<file path="config.mk">
export PLATFORM = asap7
export DESIGN_NAME = load_store_unit
export DESIGN_NICKNAME = d
export VERILOG_FILES = /design/src/rtl/load_store_unit_pkg.sv /design/src/rtl/load_store_unit_align.sv /design/src/rtl/load_store_unit.sv
export SDC_FILE = /design/constraint.sdc
export NUM_CORES = 1
export LEC_CHECK = 0
export ABC_CLOCK_PERIOD_IN_PS = 280
export BUFFER_PORTS_ARGS = -buffer_cell BUFx4_ASAP7_75t_R
export CAP_MARGIN = 5
export CORE_MARGIN = 3
export CORE_UTILIZATION = 40
export CORNER = BC
export CTS_CLUSTER_SIZE = 20
export DETAILED_ROUTE_END_ITERATION = 10
export PLACE_DENSITY = 0.65
export SETUP_SLACK_MARGIN = 10.0
export SLEW_MARGIN = 20
export SYNTH_ARGS = -nofsm -noshare
export SYNTH_HDL_FRONTEND = slang
export SYNTH_SLANG_ARGS = --single-unit
export TNS_END_PERCENT = 20
</file>
<file path="constraint.sdc">
# times in ps, capacitances in fF
create_clock -name clk -period 280 [get_ports clk]
set_input_delay 28 -clock clk [delete_from_list [all_inputs] [get_ports clk]]
set_output_delay 28 -clock clk [all_outputs]
set_load 2 [all_outputs]
</file>
<file path="src/rtl/load_store_unit_pkg.sv">
// Shared definitions for the load/store unit: FSM states, funct3 access
// encodings, and the RV32 load/store opcodes that control_unit decodes.
// Also provides a helper that decides whether a funct3 is legal for a load or a store.
package load_store_unit_pkg;

    typedef enum logic [1:0] {
        ST_IDLE   = 2'd0,
        ST_ACCESS = 2'd1,
        ST_RESP   = 2'd2
    } lsu_state_e;

    // funct3 access size / sign encodings
    localparam logic [2:0] F3_B  = 3'b000;
    localparam logic [2:0] F3_H  = 3'b001;
    localparam logic [2:0] F3_W  = 3'b010;
    localparam logic [2:0] F3_BU = 3'b100;
    localparam logic [2:0] F3_HU = 3'b101;

    // Major opcodes control_unit uses to raise mem_read / mem_write
    localparam logic [6:0] OPC_LOAD  = 7'b0000011;
    localparam logic [6:0] OPC_STORE = 7'b0100011;

    // Unsigned variants only exist for loads; 011/110/111 never exist.
    function automatic logic f3_legal(input logic [2:0] f3, input logic is_store);
        case (f3)
            F3_B, F3_H, F3_W: return 1'b1;
            F3_BU, F3_HU:     return !is_store;
            default:          return 1'b0;
        endcase
    endfunction

endpackage

</file>
<file path="src/rtl/load_store_unit_align.sv">
// lsu_align: byte-lane steering for the load/store unit (purely combinational).
// Ports: funct3_i/off_i select size and lane; store_data_i -> be_o/wdata_o;
//        rdata_i -> ld_data_o (selected lane, sign- or zero-extended).
module lsu_align
    import load_store_unit_pkg::*;
(
    input  logic [2:0]  funct3_i,
    input  logic [1:0]  off_i,
    input  logic [31:0] store_data_i,
    input  logic [31:0] rdata_i,
    output logic [3:0]  be_o,
    output logic [31:0] wdata_o,
    output logic [31:0] ld_data_o
);

    logic [31:0] rd_shifted;

    // Store side: funct3[1:0] is the size (00 byte, 01 half, 10 word).
    always_comb begin
        be_o    = 4'b1111;
        wdata_o = store_data_i;
        case (funct3_i[1:0])
            2'b00: begin
                be_o    = 4'b0001 << off_i;
                wdata_o = {4{store_data_i[7:0]}};
            end
            2'b01: begin
                be_o    = 4'b0011 << off_i;
                wdata_o = {2{store_data_i[15:0]}};
            end
            default: begin
                be_o    = 4'b1111;
                wdata_o = store_data_i;
            end
        endcase
    end

    // Load side: bring the addressed lane down to bit 0, then extend.
    assign rd_shifted = rdata_i >> {off_i, 3'b000};

    always_comb begin
        ld_data_o = rd_shifted;
        case (funct3_i)
            F3_B:    ld_data_o = {{24{rd_shifted[7]}}, rd_shifted[7:0]};
            F3_BU:   ld_data_o = {24'h0, rd_shifted[7:0]};
            F3_H:    ld_data_o = {{16{rd_shifted[15]}}, rd_shifted[15:0]};
            F3_HU:   ld_data_o = {16'h0, rd_shifted[15:0]};
            default: ld_data_o = rd_shifted;
        endcase
    end

endmodule

</file>
<file path="src/rtl/load_store_unit.sv">
// load_store_unit: one-outstanding-op LSU between execute stage and data memory.
// Ports: req_valid/req_ready + mem_read/mem_write/funct3/addr/store_data in;
//        dm_* request/ack to memory; rsp_valid/load_data/fault back to the pipeline.
// FSM IDLE->ACCESS->RESP; ACCESS times out after TIMEOUT_CYC cycles without dm_ack.
// Build option: define LSU_MISALIGN_TRAP_EN to fault misaligned half/word accesses;
// otherwise the misaligned low address bits are cleared and the access proceeds.
module load_store_unit
    import load_store_unit_pkg::*;
#(
    parameter int TIMEOUT_CYC = 16
) (
    input  logic        clk,
    input  logic        rst_n,
    input  logic        req_valid,
    output logic        req_ready,
    input  logic        mem_read,
    input  logic        mem_write,
    input  logic [2:0]  funct3,
    input  logic [31:0] addr,
    input  logic [31:0] store_data,
    output logic        dm_req,
    output logic        dm_we,
    output logic [31:0] dm_addr,
    output logic [31:0] dm_wdata,
    output logic [3:0]  dm_be,
    input  logic [31:0] dm_rdata,
    input  logic        dm_ack,
    output logic        rsp_valid,
    output logic [31:0] load_data,
    output logic        fault
);

    localparam int CW = (TIMEOUT_CYC > 2) ? $clog2(TIMEOUT_CYC) : 1;
    localparam logic [CW-1:0] CNT_LAST = CW'(TIMEOUT_CYC - 1);

    lsu_state_e    state_q;
    logic [CW-1:0] cnt_q;
    logic          req_ready_q;
    logic          dm_req_q;
    logic          we_q;
    logic [31:0]   addr_q;
    logic [2:0]    funct3_q;
    logic [31:0]   sdata_q;
    logic          rsp_valid_q;
    logic          fault_q;
    logic [31:0]   load_data_q;

    // Request decode (IDLE only)
    logic [31:0] addr_d;
    logic        misaligned;
    logic        trap;
    logic        op_illegal;

    always_comb begin
        addr_d     = addr;
        misaligned = 1'b0;
        if (funct3[1:0] == 2'b01) begin
            misaligned = addr[0];
            addr_d[0]  = 1'b0;
        end else if (funct3[1:0] == 2'b10) begin
            misaligned  = |addr[1:0];
            addr_d[1:0] = 2'b00;
        end
    end

`ifdef LSU_MISALIGN_TRAP_EN
    assign trap = misaligned;
`else
    assign trap = 1'b0;
`endif

    assign op_illegal = (mem_read && mem_write) || !f3_legal(funct3, mem_write) || trap;

    // Lane steering works from the latched request so dm_* stay stable in ACCESS.
    logic [3:0]  be_w;
    logic [31:0] wdata_w;
    logic [31:0] ld_w;

    lsu_align u_align (
        .funct3_i     (funct3_q),
        .off_i        (addr_q[1:0]),
        .store_data_i (sdata_q),
        .rdata_i      (dm_rdata),
        .be_o         (be_w),
        .wdata_o      (wdata_w),
        .ld_data_o    (ld_w)
    );

    always_ff @(posedge clk) begin
        if (!rst_n) begin
            state_q     <= ST_IDLE;
            cnt_q       <= '0;
            req_ready_q <= 1'b0;
            dm_req_q    <= 1'b0;
            we_q        <= 1'b0;
            addr_q      <= '0;
            funct3_q    <= '0;
            sdata_q     <= '0;
            rsp_valid_q <= 1'b0;
            fault_q     <= 1'b0;
            load_data_q <= '0;
        end else begin
            case (state_q)
                ST_IDLE: begin
                    req_ready_q <= 1'b1;
                    if (req_valid) begin
                        req_ready_q <= 1'b0;
                        if (!mem_read && !mem_write) begin
                            // No memory op: complete immediately, no bus traffic.
                            state_q     <= ST_RESP;
                            rsp_valid_q <= 1'b1;
                            fault_q     <= 1'b0;
                            load_data_q <= '0;
                        end else if (op_illegal) begin
                            state_q     <= ST_RESP;
                            rsp_valid_q <= 1'b1;
                            fault_q     <= 1'b1;
                            load_data_q <= '0;
                        end else begin
                            state_q  <= ST_ACCESS;
                            cnt_q    <= '0;
                            dm_req_q <= 1'b1;
                            we_q     <= mem_write;
                            addr_q   <= addr_d;
                            funct3_q <= funct3;
                            sdata_q  <= store_data;
                        end
                    end
                end
                ST_ACCESS: begin
                    if (dm_ack) begin
                        state_q     <= ST_RESP;
                        dm_req_q    <= 1'b0;
                        rsp_valid_q <= 1'b1;
                        fault_q     <= 1'b0;
                        load_data_q <= we_q ? 32'h0 : ld_w;
                    end else if (cnt_q == CNT_LAST) begin
                        // Memory never answered: drop the request and report a bus fault.
                        state_q     <= ST_RESP;
                        dm_req_q    <= 1'b0;
                        rsp_valid_q <= 1'b1;
                        fault_q     <= 1'b1;
                        load_data_q <= '0;
                    end else begin
                        cnt_q <= cnt_q + 1'b1;
                    end
                end
                ST_RESP: begin
                    state_q     <= ST_IDLE;
                    cnt_q       <= '0;
                    rsp_valid_q <= 1'b0;
                    fault_q     <= 1'b0;
                    req_ready_q <= 1'b1;
                end
                default: begin
                    state_q     <= ST_IDLE;
                    dm_req_q    <= 1'b0;
                    rsp_valid_q <= 1'b0;
                    fault_q     <= 1'b0;
                    req_ready_q <= 1'b0;
                end
            endcase
        end
    end

    // Bus fields are only driven while a request is outstanding.
    assign req_ready = req_ready_q;
    assign dm_req    = dm_req_q;
    assign dm_we     = dm_req_q & we_q;
    assign dm_addr   = dm_req_q ? {addr_q[31:2], 2'b00} : 32'h0;
    assign dm_be     = dm_req_q ? be_w : 4'b0000;
    assign dm_wdata  = dm_req_q ? wdata_w : 32'h0;
    assign rsp_valid = rsp_valid_q;
    assign fault     = fault_q;
    assign load_data = load_data_q;

endmodule

</file>
==> metrics.md <==
| Metric | Value |
|---|---|
| M2 Usage GRT | `0.142` |
| Wl on M2 | `just over 900 um` |
| Post-Syn Instances | `between 700 and 800` |
| Post-Layout Inst Area | `around 110 um2` |
| Clock tree sinks | `110` |
| Slew margin rel. | `0.592` |
| Post-DP Area | `roughly 110 um2` |
| CTS tree | `built` |
| Final net count | `roughly 1000` |
| FFs w/ async S/R, synth | `0` |
| Top cells by count, synth | `110 x DFFHQNx1, 98 x OA211x2, 69 x INVx1, 56 x AO21x1, 55 x BUFx2` |
| Avg Inst Size Synth | `0.125 um2` |
| Routability congestion estimate | `roughly 0.54` |
| Crit path DAT | `230 ps` |
| Critical Path RT | `252 ps` |
| M3 Track Usage GR | `0.132` |
| Status | `completed` |
| Least-Margin Pin Slew | `131 ps` |
| Count leader, synth | `DFFHQNx1` |
| HPWL Detailed | `around 2.1 mm` |
| Predominant post-synthesis flop cell | `DFFHQNx1` |
| Total GRT Usage | `0.0737` |
| Remaining global-route overflow | `0` |
| TNS Setup | `0 ps` |
| Post-synthesis sequential area ratio | `0.364` |
| Final setup viols | `0` |
| Clock transition at the registers of the reported paths | `21 ps` |
| Fillers | `1088` |
| Share of cells above drive strength 1 | `0.477` |
| Ant. Diodes | `0` |
| Clk root buf | `BUFx4` |
| DRT Wirelength | `2.76 mm` |
| # DRC | `0` |
| Busiest grt layer | `M2` |
| Vias in the first global route | `6996` |
| Clock power share | `0.237` |
| Maxcap violations | `0` |
| Crit Path Max Fanout | `24` |
| Final max-slew violation count | `0` |
| Pleak | `between 70 and 80 nW` |
| Critical path endpoint category | `primary output` |
| Tmin final | `roughly 260 ps` |
| Top-area cell type share of the netlist area | `0.364` |
| Port Buf Inserts | `just over 200` |
| P_int | `about 0.0010 W` |
| WL M4 | `~420 um` |
| # H-tree levels | `3` |
| Max Buffers Root-to-Sink | `2` |
| Layout overhead on the synthesized area | `28.6%` |
| Initial Util | `0.409` |
| Switching Power | `around 0.00044 W` |
| Std cell rows | `54` |
| Vias per std cell | `between 7 and 8` |
| Die Ht | `around 21 um` |
| Post-CTS setup buffer count | `0` |
| P per Cell Area | `between 10000 and 15000 nW/um2` |
| Sw Ratio | `0.303` |
| M3 WL | `~1.2 mm` |
| Reg2Reg Setup Slack | `~40 ps` |
| Setup CP Type | `reg -> out` |
| Later-pin clock latency in the skew report | `around 49 ps` |
| Fmax | `roughly 3.9 GHz` |
| Die ar. | `435 um2` |
| Top post-synthesis cells by area | `DFFHQNx1 36%, OA211x2 13%, OAI21x1 6.7%` |
| I/O pin cnt | `210` |
| Worst setup SP type | `flop` |
| RSZ-0062 raised after global routing | `false` |
| Total CTS buffers | `9` |
| Largest net degree at the start of global routing | `55` |
| Combinational fraction of design power | `0.297` |
| Global routing usage on M4 | `0.0548` |
| Unique masters post-synth | `29` |
| Synthesized flop and latch total | `110` |
| Hold Path Class | `in -> reg` |
| Vias post-DR | `7486` |
| Die Wd | `20.9 um` |
| Area of the mapped netlist | `88.2 um2` |
| Drt wl/cell | `around 2.7 um` |
| Period utilization | `0.923` |
| First-pass GRT wire length | `4.04 mm` |
| Core ar. | `~220 um2` |
| Worst Clk Skew | `between 2 and 3 ps` |
| Worst vdd ir | `4.46 mV` |
| Final Hold Vio Count | `0` |
| Routed Antenna Nets | `0` |
| Yosys warns | `1` |
| DR pass1 iterations | `4` |
| Synth area leader | `DFFHQNx1` |
| Iter 0 DRT Violations | `between 200 and 250` |
| Sequential Power Share | `0.466` |
-- stage by stage --
step / setup WS [ps] / instances / utilization / total power [W] / hold slack (ps)
3_5_place_dp: 44.5 / 969 / 0.504 / 0.00112 / 35.6
5_1_grt: 10.5 / 1024 / 0.526 / 0.00150 / 0.0643
4_1_cts: 0.627 / 1004 / 0.519 / 0.00146 / 0.0551
6_report: 21.6 / 1024 / 0.526 / 0.00146 / 3.17
2_1_floorplan: 78.2 / 708 / - / 0.00101 / 34.4
3_3_place_gp: 46.0 / 969 / 0.504 / 0.00112 / 35.4
-- power groups by stage --
stage               Sequential [W]  Clock, W  Combinational [W]
finish                    0.000679  0.000345           0.000433
global route              0.000682  0.000365           0.000452
CTS                       0.000679  0.000349           0.000429
detailed placement        0.000703         0           0.000421
global placement          0.000702         0           0.000418
floorplan                 0.000694         0           0.000316
-- critical path, stage by stage (launching register included) --
cell and delay (ps):
DFFHQNx2 63, BUFx3 37, OA211x2 38, AOI211x1 11, BUFx4 25
-- cells by family (layout without fill, tap and decap cells) --
group / after synthesis / count (layout) / share of synthesized area
buffers and inverters: 138 / 346 / 0.0965
DFF: 110 / 110 / 0.364
other: 1 / 2 / 0.000496
AOI/OAI and AO/OA: 268 / 268 / 0.350
and+or+nand+nor: 190 / 190 / 0.190
-- routing by layer --
metal / share of wire / vias to the layer above
M3: 0.44 / 465
M4: 0.15 / 117
M2: 0.34 / 4005
M1: - / 2899
M5: 0.071 / 0
M7: 0 / -
M6: 0 / 0
-- sequential cells by signal, indices dropped and copies added, names as in the netlist, 2 cells and up --
signal / count
load_data: 32
cnt_q: 4
addr_q: 32
state_q: 2
sdata_q: 32
funct3_q: 3
-- placed cells by master (no fill, tap or decap), types with 3 or more instances in the layout --
master / count
AO21x1: 56
INVx1: 69
BUFx4: 216
AOI21x1: 4
BUFx2: 44
NAND2x1: 35
OR3x1: 21
AND3x1: 33
AOI211x1: 9
OR2x2: 10
OAI21x1: 51
OAI22x1: 17
OR4x1: 3
OA21x2: 9
NOR2x1: 44
BUFx3: 9
AO32x1: 16
AND2x2: 37
DFFHQNx2: 3
OA211x2: 98
AND4x1: 5
DFFHQNx1: 107
BUFx6f: 4
-- timing repair --
item                       4_1_cts  5_1_grt
resized for setup                1        2
setup endpoints to repair       16       17
hold buffers                    22       20
hold endpoints to repair        22       20
-- final timing paths --
kind,startpoint,to,depth (start not counted)
worst min-delay path,store_data[15],sdata_q[15],2
worst max-delay path,funct3_q[1],dm_wdata[27],4
worst min register to register,load_data[31],load_data[31],1
worst max register to register,state_q[0],load_data[24],6
-- cell type report --
type / instances / area, um2 / area share
tie cells: 2 / 0.0875 / 0.000771
clock buffers: 13 / 1.74 / 0.0153
inverters: 71 / 3.13 / 0.0276
multi-input cells: 458 / 47.7 / 0.420
flip-flops and latches: 110 / 32.1 / 0.283
repair buffers: 262 / 25.6 / 0.225
well taps: 108 / 3.15 / 0.0277
(Power assumes the default switching activity.)
